--- src/rtl/bus_master_if_pkg.sv ---
// bus_master_if_pkg: shared state and bus-level encodings for the xCPU bus initiator
package bus_master_if_pkg;
  typedef enum logic [2:0] {S_IDLE, S_REQ, S_ACCESS, S_WAIT, S_DONE} state_e;
  localparam logic READ = 1'b1;
  localparam logic WRITE = 1'b0;
  localparam logic ASSERT_N = 1'b0;
  localparam logic DEASSERT_N = 1'b1;
endpackage

--- src/rtl/bus_timeout_cnt.sv ---
// bus_timeout_cnt: saturating wait-cycle counter flagging the last cycle before a bus error
module bus_timeout_cnt #(
  parameter int TIMEOUT = 255
) (
  input  logic clk,
  input  logic reset,
  input  logic clr_i,
  input  logic en_i,
  output logic expired_o
);
  localparam int W = $clog2(TIMEOUT + 1);
  logic [W-1:0] cnt_q, cnt_d;
  always_comb cnt_d = clr_i ? '0 : (en_i && cnt_q != W'(TIMEOUT)) ? cnt_q + 1'b1 : cnt_q;
  always_ff @(posedge clk) cnt_q <= reset ? '0 : cnt_d;
  assign expired_o = cnt_q == W'(TIMEOUT - 1);
endmodule

--- src/rtl/bus_master_if.sv ---
// bus_master_if: single-access xCPU bus initiator (arbitrate, strobe, wait for rdy_, return data)
module bus_master_if
  import bus_master_if_pkg::*;
#(
  parameter int ADDR_W = 30,
  parameter int DATA_W = 32,
  parameter int TIMEOUT = 255
) (
  input  logic              clk,
  input  logic              reset,
  input  logic              req_valid,
  input  logic              req_rw,
  input  logic [ADDR_W-1:0] req_addr,
  input  logic [DATA_W-1:0] req_wr_data,
  output logic              stall,
  output logic              done,
  output logic [DATA_W-1:0] rd_data_out,
  output logic              bus_err,
  output logic              bus_req_,
  input  logic              bus_grnt_,
  output logic              bus_as_,
  output logic              bus_rw,
  output logic [ADDR_W-1:0] bus_addr,
  output logic [DATA_W-1:0] bus_wr_data,
  input  logic [DATA_W-1:0] bus_rd_data,
  input  logic              bus_rdy_
);
  state_e state_q, state_d;
  logic req_n_q, req_n_d, as_n_q, as_n_d, rw_q, rw_d, done_q, done_d, err_q, err_d, expired;
  logic [ADDR_W-1:0] addr_q, addr_d;
  logic [DATA_W-1:0] wdata_q, wdata_d, rdata_q, rdata_d;
  // counter is held clear outside WAIT, so it starts at 0 on every WAIT entry
  bus_timeout_cnt #(.TIMEOUT(TIMEOUT)) u_cnt (
    .clk(clk),
    .reset(reset),
    .clr_i(state_q != S_WAIT),
    .en_i(state_q == S_WAIT),
    .expired_o(expired)
  );
  always_comb begin
    state_d = state_q;
    req_n_d = req_n_q;
    as_n_d = as_n_q;
    rw_d = rw_q;
    addr_d = addr_q;
    wdata_d = wdata_q;
    rdata_d = rdata_q;
    done_d = 1'b0;
    err_d = 1'b0;
    case (state_q)
      S_IDLE: if (req_valid) begin
        state_d = S_REQ;
        req_n_d = ASSERT_N;
        rw_d = req_rw;
        addr_d = req_addr;
        wdata_d = req_wr_data;
      end
      S_REQ: if (bus_grnt_ == ASSERT_N) begin
        state_d = S_ACCESS;
        as_n_d = ASSERT_N;
      end
      S_ACCESS, S_WAIT: begin
        as_n_d = DEASSERT_N;
        // a ready slave wins over an expiring counter
        if (bus_rdy_ == ASSERT_N) begin
          state_d = S_DONE;
          done_d = 1'b1;
          req_n_d = DEASSERT_N;
          if (rw_q != WRITE) rdata_d = bus_rd_data;
        end else if (state_q == S_ACCESS) begin
          state_d = S_WAIT;
        end else if (expired) begin
          state_d = S_DONE;
          done_d = 1'b1;
          err_d = 1'b1;
          req_n_d = DEASSERT_N;
        end
      end
      S_DONE: state_d = S_IDLE;
      default: state_d = S_IDLE;
    endcase
  end
  always_ff @(posedge clk) begin
    if (reset) begin
      state_q <= S_IDLE;
      req_n_q <= DEASSERT_N;
      as_n_q <= DEASSERT_N;
      rw_q <= READ;
      addr_q <= '0;
      wdata_q <= '0;
      rdata_q <= '0;
      done_q <= 1'b0;
      err_q <= 1'b0;
    end else begin
      state_q <= state_d;
      req_n_q <= req_n_d;
      as_n_q <= as_n_d;
      rw_q <= rw_d;
      addr_q <= addr_d;
      wdata_q <= wdata_d;
      rdata_q <= rdata_d;
      done_q <= done_d;
      err_q <= err_d;
    end
  end
  assign stall = req_valid && state_q != S_DONE;
  assign done = done_q;
  assign bus_err = err_q;
  assign rd_data_out = rdata_q;
  assign bus_req_ = req_n_q;
  assign bus_as_ = as_n_q;
  assign bus_rw = rw_q;
  assign bus_addr = addr_q;
  assign bus_wr_data = wdata_q;
endmodule

--- config.mk ---
export PLATFORM = ihp-sg13g2
export DESIGN_NAME = bus_master_if
export DESIGN_NICKNAME = d
export VERILOG_FILES = /design/src/rtl/bus_master_if_pkg.sv /design/src/rtl/bus_timeout_cnt.sv /design/src/rtl/bus_master_if.sv
export SDC_FILE = /design/constraint.sdc
export NUM_CORES = 1
export LEC_CHECK = 0
export BUFFER_PORTS_ARGS = -buffer_cell sg13g2_buf_1
export CAP_MARGIN = 30
export CORE_UTILIZATION = 45
export DETAILED_ROUTE_END_ITERATION = 10
export PLACE_DENSITY = 0.76
export SLEW_MARGIN = 20
export SYNTH_ARGS = -nofsm -noshare
export SYNTH_HDL_FRONTEND = slang
export SYNTH_SLANG_ARGS = --single-unit
--- constraint.sdc ---
create_clock -name clk -period 0.9 [get_ports clk]
set_input_delay 0.09 -clock clk [delete_from_list [all_inputs] [get_ports clk]]
set_output_delay 0.09 -clock clk [all_outputs]
set_load 0.02 [all_outputs]
### Yosys cells after proc, flatten, opt, wreduce, memory -nomap -nowiden

Index checks and enable logic that the tools add are counted.

| storage, ports and cells | value |
|---|---|
| flip-flop bits (word level) | 110 |
| bits of input ports | 100 |
| output and inout port bits | 100 |
| logic and storage cells | 55 |

| cells by class | value |
|---|---|
| $add $sub $neg | 1 |
| eq/ne operators | 12 |
| muxes and demuxes | 16 |
| bitwise logic cells | 2 |
| reduce and logical (&&, ||, !) cells | 14 |

Operators by type and width:

| operator | count |
|---|---|
| 2-to-1 mux 3 bit | 5 |
| inequality test 3 bit, second input constant | 3 |
| one-hot mux 3 bit (3 select lines) | 1 |
| adder 8 x 1 -> 8 bit, second input constant | 1 |
| equality test 8 bit, second input constant | 1 |
| 2-to-1 mux 1 bit | 8 |
| inequality test 8 bit, second input constant | 1 |
| equality test 3 x 2 -> 1 bit, second input constant | 2 |
| AND reduction 3 bit | 2 |
| OR reduction 2 bit | 3 |
| inequality test 2 bit, second input constant | 2 |
| inequality test 4 bit, second input constant | 1 |
| one-hot mux 1 bit (2 select lines) | 2 |
| AND reduction 2 bit | 2 |
| AND reduction 4 bit | 1 |
| nonzero test 2 bit | 2 |
| equality test 3 x 1 -> 1 bit, second input constant | 1 |
| zero test 3 bit | 1 |
| inequality test 3 x 2 -> 1 bit, second input constant | 1 |
| OR reduction 3 bit | 1 |
| logical AND 1 bit | 2 |
| inverter 1 bit | 2 |

### Depth between registers and ports, before layout

Gate-level depths: netlist of the first run.

| depth | value |
|---|---|
| word-level depth | 5 |
| depth in mapped cells | 7 |
| mapped depth without buffers | 4 |

### Hierarchy

A second synthesis of the first run with hierarchy kept.

| second synthesis, totals | value |
|---|---|
| cells, all modules | 523 |
| area, all modules | 9,351.4 µm² |

By module, submodules not included:

| module | times used | cells each | area each (µm²) | sequential area each (µm²) |
|---|---|---|---|---|
| bus_master_if | 1 | 476 | 8,583.9 | 4,996.9 |
| bus_timeout_cnt | 1 | 47 | 767.5 | 391.9 |

### Worst setup path before layout of the first run

No wires, ideal clock.

| path | value |
|---|---|
| kind | register -> register |
| from | register state_q[1] |
| to | register rw_q, in the netlist bus_rw |
| library setup time | 0.119 ns |
| arrival time | 0.854 ns |
| required time | 0.781 ns |
| path slack | -0.074 ns |
| stages on the path, launching flop included | 7 |
| path buffers | 2 |
| clock period less this slack | 0.974 ns |
| path through | dfrbpq_1 > buf_8 > nor3_1 > and2_1 > buf_8 > mux2_1 > or2_1 |

| between the ends | value |
|---|---|
| longest elaborated chain between the ends | 2 |

Ends and longest elaborated chain:

| what | RTL line | source |
|---|---|---|
| from (decl) | bus_master_if.sv:28 | `state_e state_q, state_d;` |
| from (signal assigned) | bus_master_if.sv:95 | `state_q <= state_d;` |
| zero test 3 bit | bus_master_if.sv:50 | `case (state_q)` |
| AND reduction 2 bit (no line) | - |  |
| to (signal assigned) | bus_master_if.sv:98 | `rw_q <= rw_d;` |
| to (decl) | bus_master_if.sv:29 | `logic req_n_q, req_n_d, as_n_q, as_n_d, rw_q, rw_d, done_q, done_d, err_q, err_d, expired;` |

Every way passes these cells.
A chain may end at the register's enable or synchronous reset.

### Final worst setup path of the first run

| path | value |
|---|---|
| from | register state_q[2] |
| to | register rdata_q[9], in the netlist rd_data_out[9] |

| between the ends | value |
|---|---|
| longest elaborated chain between the ends | 3 |
| elaborated cells between the ends (all ways) | 4 |
| classes of those cells | 2 x eq/ne; 2 x reduce/logical |

Ends and longest elaborated chain:

| what | RTL line | source |
|---|---|---|
| equality test 3 x 2 -> 1 bit | bus_master_if.sv:50 |  |
| OR reduction 2 bit (*) | bus_master_if.sv:50 |  |
| AND reduction 3 bit (no line) (*) | - |  |
| to (signal assigned) | bus_master_if.sv:101 | `rdata_q <= rdata_d;` |
| to (decl) | bus_master_if.sv:31 | `logic [DATA_W-1:0] wdata_q, wdata_d, rdata_q, rdata_d;` |

Every way passes the cells marked *; elsewhere a longest branch is shown, timed or not.

==> run_results.csv, run 1 <==
group,metric,value,unit
final_layout,diodes,0,
die,num_rows,37,
route,drc_errors,0,
yosys,ys_types,27,
route,initialDrtViolationCount,402,
place,place_area,11730,µm²
global_routing,grt_max_degree,17,
place,gp_congestion,0.5830,
route,dr.pass1.iters,4,
sta,rsz0062_at_grt,"yes",
place,io_buffers,199,
clock_network,cts_buffer_depth,2,
global_routing,grt_pass1_wl,39510,µm
place,hpwl,17080,µm
die,ios,200,
yosys,avgSynthCellArea,18.20,µm²
route,route.vias.total,5400,
sta,worstMarginPinSlew,0.2525,ns
power_and_ir_drop,leakage,0.4297,µW
route,via_per_inst,5.422,
die,tap_cells,0,
power_and_ir_drop,seq_power_share,53.1,%
global_routing,grt_overflow,0,
power_and_ir_drop,power_density,845.3,nW/µm²
global_routing,antenna_found_initial,0,
sta,slew_headroom,89.93,%
power_and_ir_drop,sw_frac_of_total,19.35,%
sta,fin_tns_setup,-6.744,ns
final_layout,fin_util,79.68,%
sta,hold_violations,0,
power_and_ir_drop,comb_power_share,16.8,%
sta,slew_viol_final,0,
die,start_util,45.98,%
run_status,status,"complete, but fails checks",
sta,period_share,113.7,%
power_and_ir_drop,internal_power,10790,µW
power_and_ir_drop,p_sw,2590,µW
route,routedWlPerCell,27.73,µm
yosys,yosysWarningCount,1,
sta,fanout_violations,1,
die,core_area,19870,µm²
worst_setup_path,cp.required,1.08,ns
sta,clock.fmax,977.2,MHz
final_layout,drive_above_1_share,33.53,%
place,dp_slack,-0.2914,ns
worst_setup_path,startpoint,"state_q[2]$_SDFFE_PP0P_",
worst_setup_path,worstSetupPathType,"reg2reg",
sta,setup_viol,99,
die,die_area,31500,µm²
route,drt_wl_total,27620,µm
die,die_h,177.5,µm
clock_network,htree_levels,4,
sta,layout_min_cycle_time,1.023,ns
clock_network,clock_latency,0.30,ns
power_and_ir_drop,clockPowerShare,30.1,%
global_routing,grt_pass1_vias,5435,
yosys,synth-seq-cells,110,
yosys,syn_area,9137,µm²
sta,setup_ws,-0.1233,ns
worst_setup_path,critPathArrivalTime,1.20,ns
sta,clock-skew-final,0.004944,ns
clock_network,clk_pin_slew,0.03,ns
route,drtAntennaViolNets,0,
global_routing,track_usage,11.17,%
worst_setup_path,crit_path_max_fanout,8,
hold_path,min-delay-start,"req_rw",
yosys,syn_inst,502,
yosys,seq_area_frac_synth,58.98,%
die,die_width,177.5,µm
worst_setup_path,start_kind,"flop",
clock_network,cts_tree,"built",
hold_path,min_path_type,"in2reg",
job,maxCapViolations,0,
power_and_ir_drop,fin_total_pwr,13390,µW
final_layout,fin_area,15830,µm²
final_layout,nets,1096,
clock_network,cts.sinks,110,
run_status,violations,"max-fanout violations, negative setup slack",
worst_setup_path,r2r-start,"state_q[2]$_SDFFE_PP0P_",
clock_network,root_buffer,"buf_8",
power_and_ir_drop,vdd_ir_drop_max,16.03,mV
final_layout,area_growth,73.29,%
clock_network,cts_buffers,17,
worst_setup_path,worst_setup_path_end_kind,"flop",
==> power by group through the flow <==
stage	Combinational, µW	Clock [µW]	Sequential [µW]
floorplan	623	0	7270
global placement	1200	0	7120
detailed placement	1240	0	7130
CTS	1970	4080	7090
global route	2380	4240	7130
finish	2250	4030	7110
==> critical path, stage by stage (launching register included) <==
cell and delay, ns:
dfrbpq_2 0.19, buf_2 0.08, nor2b_2 0.07, buf_2 0.10, nand3_1 0.12, buf_8 0.13
buf_8 0.09, nand2_1 0.05, a21oi_2 0.05
==> Yosys cell counts, drive strengths merged <==
master	instances	area [µm²]
nor2	5	36.29
nor3	8	72.58
inv	7	38.10
a221oi	3	43.55
a21oi	103	1098
and4	2	29.03
and2	4	36.29
nand2b	1	9.072
nand3	4	36.29
tiehi	1	7.258
buf	35	551.6
mux2	1	18.14
dfrbpq	110	5389
nand2	194	1517
nor2b	4	39.92
and3	4	50.80
nand4	3	32.66
o21ai	8	72.58
or2	1	9.072
nand3b	4	50.80
==> path summary, 6_finish.rpt <==
kind	endpoint	slack [ns]	depth (start not counted)
setup reg to reg	rd_data_out[9]$_SDFFE_PP0P_	-0.12	8
hold reg to reg	bus_addr[27]$_SDFFE_PP0P_	0.29	2
hold / removal	bus_rw$_SDFFE_PP1P_	0.06	3
setup / recovery	rd_data_out[9]$_SDFFE_PP0P_	-0.12	8
==> metal layers <==
layer	share of wire (%)	vias up	wire, µm	global-route usage [%]
Metal1	-	2624	-	-
Metal5	0	-	0	0
Metal3	38	243	10400	15.10
Metal4	6.6	0	1834	0.8044
Metal2	56	2533	15380	30.59
==> flip-flops by register name (all words and copies together) (netlist names) <==
| name | cells |
|---|---|
| bus_as_ | 1 |
| state_q | 3 |
| done | 1 |
| u_cnt.cnt_q | 8 |
| bus_addr | 30 |
| bus_err | 1 |
| bus_wr_data | 32 |
| bus_req_ | 1 |
| bus_rw | 1 |
| rd_data_out | 32 |
==> cell usage in the layout, fill, tap and decap left out, types with 5 or more instances in the layout <==
cell type / n
a21oi_1: 9
a21oi_2: 94
buf_1: 235
buf_16: 31
buf_2: 22
buf_8: 31
dfrbpq_1: 106
dlygate4sd3_1: 95
inv_1: 8
nand2_1: 57
nand2_2: 137
nor2_1: 5
nor3_2: 6
o21ai_1: 8
tiehi: 110
==> per-stage QoR <==
| step | std cells | hold slack [ns] |
|---|---|---|
| final | 996 | 0.05818 |
| after global routing | 996 | 0.04062 |
| after CTS | 992 | 0.02438 |
| after detailed placement | 859 | 0.2592 |
| after global placement | 858 | 0.2540 |
| after floorplan | 611 | 0.1838 |
==> kinds of logic after synthesis <==
group	count (synthesis)	synth area share [%]
buf+inv	42	6.454
compound gates	114	13.28
simple gates	234	21.01
flops	110	58.98
mux	1	0.1986
other cells	1	0.07943
==> repair_timing <==
action | 4_1_cts | 5_1_grt
endpoints found under the hold margin | 95 | 0
setup buffers | 19 | 7
endpoints found under the setup margin | 98 | 110
hold buffers | 95 | 0
resized for setup | 172 | 104
pin swaps | 74 | 39
==> final cells by class <==
type	count	area (µm²)
multi-input cells	349	3937
flip-flops and latches	110	5396
inverters	7	39.92
clock inverters	2	10.89
fillers	671	4037
clock buffers	17	749.3
repair buffers	401	4903
tie cells	110	798.3
No activity file was read; power rests on OpenSTA's default activity.
==> run 2: changes to the inputs <==
Settings changed: SETUP_SLACK_MARGIN set to 0.1, SYNTH_HIERARCHICAL set to 1.
==> run_results.csv, run 2 <==
group,metric,value,unit
global_routing,grt_max_degree,17,
place,dp_slack,-0.2427,ns
yosys,ys_types,25,
power_and_ir_drop,p_sw,2606,µW
final_layout,regArea,5403,µm²
power_and_ir_drop,leakage,0.4105,µW
place,gp_congestion,0.5335,
die,tap_cells,0,
run_status,status,"complete, but fails checks",
route,via_per_inst,5.967,
sta,hold_violations,0,
power_and_ir_drop,comb_power_share,16.8,%
yosys,yosysMostFrequentCell,"dfrbpq_1",
die,die_width,179.2,µm
worst_setup_path,critPathArrivalTime,1.22,ns
yosys,yosysWarningCount,4,
worst_setup_path,cp.required,1.06,ns
yosys,avgSynthCellArea,17.88,µm²
global_routing,antenna_found_initial,0,
power_and_ir_drop,power_density,817.9,nW/µm²
yosys,synth-seq-cells,110,
hold_path,min_path_type,"in2reg",
route,drt_wl_total,32110,µm
die,ios,200,
power_and_ir_drop,internal_power,10990,µW
place,place_area,12170,µm²
yosys,seq_area_frac_synth,57.63,%
sta,setup_viol,108,
yosys,syn_area,9351,µm²
power_and_ir_drop,seq_power_share,51.5,%
power_and_ir_drop,sw_frac_of_total,19.17,%
final_layout,fin_area,16620,µm²
worst_setup_path,worst_setup_path_end_kind,"flop",
die,die_area,32100,µm²
die,start_util,46.59,%
sta,slew_viol_final,0,
sta,fanout_violations,1,
sta,rsz0062_at_grt,"yes",
yosys,synth_commonest_cells,"dfrbpq_1 (110), a21oi_1 (108), o21ai_1 (100), nand3_1 (98), buf_2 (20)",
job,maxCapViolations,0,
final_layout,diodes,0,
sta,setup_ws,-0.1527,ns
die,die_h,179.2,µm
worst_setup_path,start_kind,"flop",
die,num_rows,37,
place,io_buffers,199,
yosys,synth_top_area_share,57.63,%
final_layout,multi_input_area,3358,µm²
power_and_ir_drop,clockPowerShare,31.7,%
route,drtAntennaViolNets,0,
clock_network,clock_latency,0.30,ns
yosys,syn_inst,523,
route,route.vias.total,6367,
die,core_area,20070,µm²
clock_network,clk_pin_slew,0.03,ns
route,dr.pass1.iters,5,
clock_network,root_buffer,"buf_8",
sta,worstMarginPinSlew,0.1965,ns
clock_network,cts_tree,"built",
final_layout,nets,1155,
clock_network,cts_buffers,17,
global_routing,grt_pass1_vias,6038,
place,hpwl,19590,µm
yosys,yosys.area.top_type,"dfrbpq_1",
sta,fin_tns_setup,-6.795,ns
final_layout,area_growth,77.75,%
sta,clock-skew-final,0.005714,ns
run_status,violations,"max-fanout violations, negative setup slack",
global_routing,track_usage,12.50,%
clock_network,htree_levels,4,
route,routedWlPerCell,30.10,µm
power_and_ir_drop,vdd_ir_drop_max,18.30,mV
clock_network,cts.sinks,110,
sta,timing.hold.ws,0.02382,ns
route,drc_errors,0,
sta,clock.fmax,949.9,MHz
global_routing,grt_overflow,0,
route,initialDrtViolationCount,594,
yosys,synth_area_leaders,"dfrbpq_1 (58%), a21oi_1 (10%), o21ai_1 (9.7%), nand3_1 (9.5%), buf_8 (3.0%)",
global_routing,grt_pass1_wl,44880,µm
final_layout,fill_cells,638,
worst_setup_path,crit_path_max_fanout,8,
final_layout,drive_above_1_share,15.84,%
sta,layout_min_cycle_time,1.053,ns
worst_setup_path,worstSetupPathType,"reg2reg",
sta,period_share,117.0,%
final_layout,fin_util,82.81,%
yosys,ys.flop_type,"dfrbpq_1",
final_layout,layout_commonest_cell,"buf_1",
final_layout,layout_common_cells,"buf_1 (268), tiehi (110), dfrbpq_1 (102), o21ai_1 (100), nand3_1 (98)",
clock_network,cts_buffer_depth,2,
sta,slew_headroom,92.16,%
## run 2: cell types whose count changed after synthesis, sizes merged, moves of 2 or more
cell / delta
nand2: -188
nand3: +94
o21ai: +92
buf: +22
a21oi: +5
nand2b: +5
and3: -3
inv: -3
nor3: -3
or2: +3
a221oi: -2
nand3b: -2
nor2: -2
## run 2: power groups by stage
stage               Sequential [µW]  Clock [µW]  Combinational [µW]
floorplan                      7150           0                 653
detailed placement             7050           0                1250
CTS                            6990        4300                1950
finish                         7000        4310                2280
global route                   7010        4540                2410
global placement               7040           0                1220
## run 2: logic make-up (layout without fill, tap and decap cells)
| kind of cell | count (synthesis) | count (layout) | synth area share [%] |
|---|---|---|---|
| AO/OA/AOI/OAI | 209 | 209 | 20.33 |
| buffers and inverters | 61 | 497 | 7.916 |
| flip-flops | 110 | 110 | 57.63 |
| AND/OR/NAND/NOR | 140 | 140 | 13.78 |
| other | 2 | 110 | 0.1552 |
| multiplexers | 1 | 1 | 0.1940 |
## run 2: area by class of cell
class	instances	area share, %
Clock inverter	2	0.06550
Multi-Input combinational cell	350	20.21
Timing Repair Buffer	462	37.24
Clock buffer	29	5.032
Sequential cell	110	32.51
Inverter	4	0.1419
Tie cell	110	4.803
## run 2: per-layer routing
metal / up-vias / wire length [µm] / global-route usage [%]
Metal1: 2941 / - / -
Metal2: 2956 / 17680 / 35.25
Metal4: 30 / 3029 / 1.585
Metal5: - / 80 / 0
Metal3: 440 / 11330 / 15.52
## run 2: worst paths after layout
kind                                start                           end  slack (ns)  cells past startpoint
max               state_q[1]$_SDFFE_PP0P_     bus_addr[13]$_SDFFE_PP0P_       -0.15                      6
min                                 reset            bus_err$_SDFF_PP0_        0.02                      2
max reg2reg       state_q[1]$_SDFFE_PP0P_     bus_addr[13]$_SDFFE_PP0P_       -0.15                      6
min reg2reg  bus_wr_data[15]$_SDFFE_PP0P_  bus_wr_data[15]$_SDFFE_PP0P_        0.30                      2
## run 2: what timing repair did
action	CTS	global route
pin swaps	131	112
hold endpoints to repair	93	2
resized for setup	114	70
hold buffers	93	2
setup buffers	34	10
setup endpoints to repair	111	114
## run 2: worst max-delay path: stages, from the launching register on
cell,delay (ns)
dfrbpq_2,0.19
buf_8,0.08
or2_2,0.20
buf_8,0.12
buf_16,0.08
o21ai_1,0.13
a21oi_1,0.12
## run 2: through the flow
| stage | power, µW | cells |
|---|---|---|
| finish | 13600 | 1067 |
| global route | 13960 | 1067 |
| CTS | 13240 | 1055 |
| detailed placement | 8301 | 897 |
| global placement | 8255 | 895 |
| floorplan | 7802 | 631 |
==> run 3: changes to the inputs <==
==> constraint.sdc (replaced) <==
create_clock -name clk -period 0.9 [get_ports clk]
set_input_delay 0.045 -clock clk [delete_from_list [all_inputs] [get_ports clk]]
set_output_delay 0.045 -clock clk [all_outputs]
set_load 0.02 [all_outputs]
==> run_results.csv, run 3 (synthesis gave the netlist of run 2 again) <==
group,metric,value,unit
run_status,status,"complete, but fails checks",
run_status,violations,"max-fanout violations, negative setup slack",
final_layout,nets,1145,
clock_network,cts.sinks,110,
sta,fanout_violations,1,
clock_network,htree_levels,4,
clock_network,clk_pin_slew,0.03,ns
global_routing,track_usage,11.80,%
sta,fin_tns_setup,-9.085,ns
final_layout,diodes,0,
route,route.vias.total,6181,
worst_setup_path,cp.depth,7,
worst_setup_path,rr_worst_depth,7,
power_and_ir_drop,leakage,0.4174,µW
place,io_buffers,199,
sta,clock-skew-final,0.003934,ns
worst_setup_path,cp.required,1.06,ns
die,die_width,179.2,µm
power_and_ir_drop,fin_total_pwr,13460,µW
global_routing,grt_pass1_vias,6053,
sta,slew_viol_final,0,
final_layout,fill_cells,672,
clock_network,cts_buffers,17,
hold_path,worstHoldPathCells,3,
global_routing,grt_max_degree,17,
sta,setup_viol,110,
die,tap_cells,0,
sta,clock.fmax,922.4,MHz
sta,layout_min_cycle_time,1.084,ns
route,initialDrtViolationCount,518,
sta,hold_violations,0,
worst_setup_path,crit_top_cell,"buf_8",
clock_network,cts_buffer_depth,2,
die,num_rows,37,
worst_setup_path,crit_path_max_fanout,8,
hold_path,min_path_type,"in2reg",
die,ios,200,
die,core_area,20070,µm²
power_and_ir_drop,power_density,823.6,nW/µm²
final_layout,layout_common_cells,"buf_1 (268), tiehi (110), dfrbpq_1 (104), o21ai_1 (100), nand3_1 (98)",
die,die_h,179.2,µm
route,drtAntennaViolNets,0,
sta,rsz0062_at_grt,"yes",
global_routing,antenna_found_initial,0,
worst_setup_path,cp_cell_sequence,"buf_8 -> buf_1 -> or2_1 -> buf_8 -> buf_8 -> o21ai_1 -> a21oi_1",
die,start_util,46.59,%
clock_network,cts_tree,"built",
route,drc_errors,0,
worst_setup_path,start_kind,"flop",
worst_setup_path,critical-path-slowest-cell,"dfrbpq_2",
sta,period_share,120.5,%
final_layout,layout_commonest_cell,"buf_1",
worst_setup_path,slowest_delay,0.19,ns
sta,slew_headroom,91.27,%
worst_setup_path,critPathArrivalTime,1.25,ns
final_layout,drive_above_1_share,15.50,%
route,via_per_inst,5.842,
route,dr.pass1.iters,4,
place,hpwl,19120,µm
worst_setup_path,worst_setup_path_end_kind,"flop",
global_routing,grt_overflow,0,
global_routing,grt_pass1_wl,42880,µm
worst_setup_path,worstSetupPathType,"reg2reg",
sta,setup_ws,-0.1841,ns
clock_network,clock_latency,0.29,ns
worst_setup_path,path_delay_family,"buffers and inverters",
worst_setup_path,worst-path-buf-inv,4,
die,die_area,32100,µm²
final_layout,area_growth,74.72,%
route,routedWlPerCell,29.02,µm
sta,worstMarginPinSlew,0.2189,ns
clock_network,root_buffer,"buf_8",
job,maxCapViolations,0,
route,drt_wl_total,30700,µm
power_and_ir_drop,vdd_ir_drop_max,16.02,mV
place,gp_congestion,0.5419,
-- run 3: path summary, 6_finish.rpt --
kind	start	endpoint	slack, ns
hold reg to reg	bus_wr_data[22]$_SDFFE_PP0P_	bus_wr_data[22]$_SDFFE_PP0P_	0.30
setup / recovery	state_q[1]$_SDFFE_PP0P_	bus_wr_data[4]$_SDFFE_PP0P_	-0.18
hold / removal	bus_grnt_	state_q[0]$_SDFFE_PP0P_	0.05
setup reg to reg	state_q[1]$_SDFFE_PP0P_	bus_wr_data[4]$_SDFFE_PP0P_	-0.18
-- run 3: area by class of cell --
type / count / area, µm² / area share (%)
Clock buffer: 30 / 843.7 / 5.164
Sequential cell: 110 / 5400 / 33.05
Multi-Input combinational cell: 350 / 3382 / 20.70
Tie cell: 110 / 798.3 / 4.886
Timing Repair Buffer: 452 / 5880 / 35.99
Clock inverter: 2 / 10.89 / 0.06663
Inverter: 4 / 23.59 / 0.1444
-- run 3: per-layer routing --
layer	wire (µm)	track usage, %	up-vias
Metal5	0	0	-
Metal3	11320	15.52	308
Metal4	2548	1.837	0
Metal2	16830	31.82	2950
Metal1	-	-	2923
-- run 3: what timing repair did --
action / CTS / global route
setup buffers: 20 / 13
pin swaps: 132 / 138
hold buffers: 95 / 0
endpoints found under the setup margin: 111 / 111
resized for setup: 98 / 82
hold endpoints to repair: 95 / 0
-- run 3: stage by stage --
step                instances  util [%]  hold WS [ns]  worst slack (ns)  instance area, µm²
detailed placement        898     60.44        0.2243           -0.2047               12130
floorplan                 631         -        0.1382           -0.2499               10200
global placement          894     60.29        0.2172           -0.1086               12100
global route             1058     81.40       0.06657           -0.2100               16340
CTS                      1045     77.04       0.01300           -0.1007               15460
finish                   1058     81.40       0.05445           -0.1841               16340
-- run 3: worst reg2reg max path, stage by stage (launching register included) --
cell      delay, ns
dfrbpq_2       0.19
buf_8          0.08
buf_1          0.07
or2_1          0.14
buf_8          0.12
buf_8          0.10
o21ai_1        0.16
a21oi_1        0.10
-- run 3: report_power, final --
part | total (µW) | switching (µW) | internal (µW)
Sequential | 6990 | 93.0 | 6900
Combinational | 2170 | 988 | 1180
Clock | 4300 | 1470 | 2830
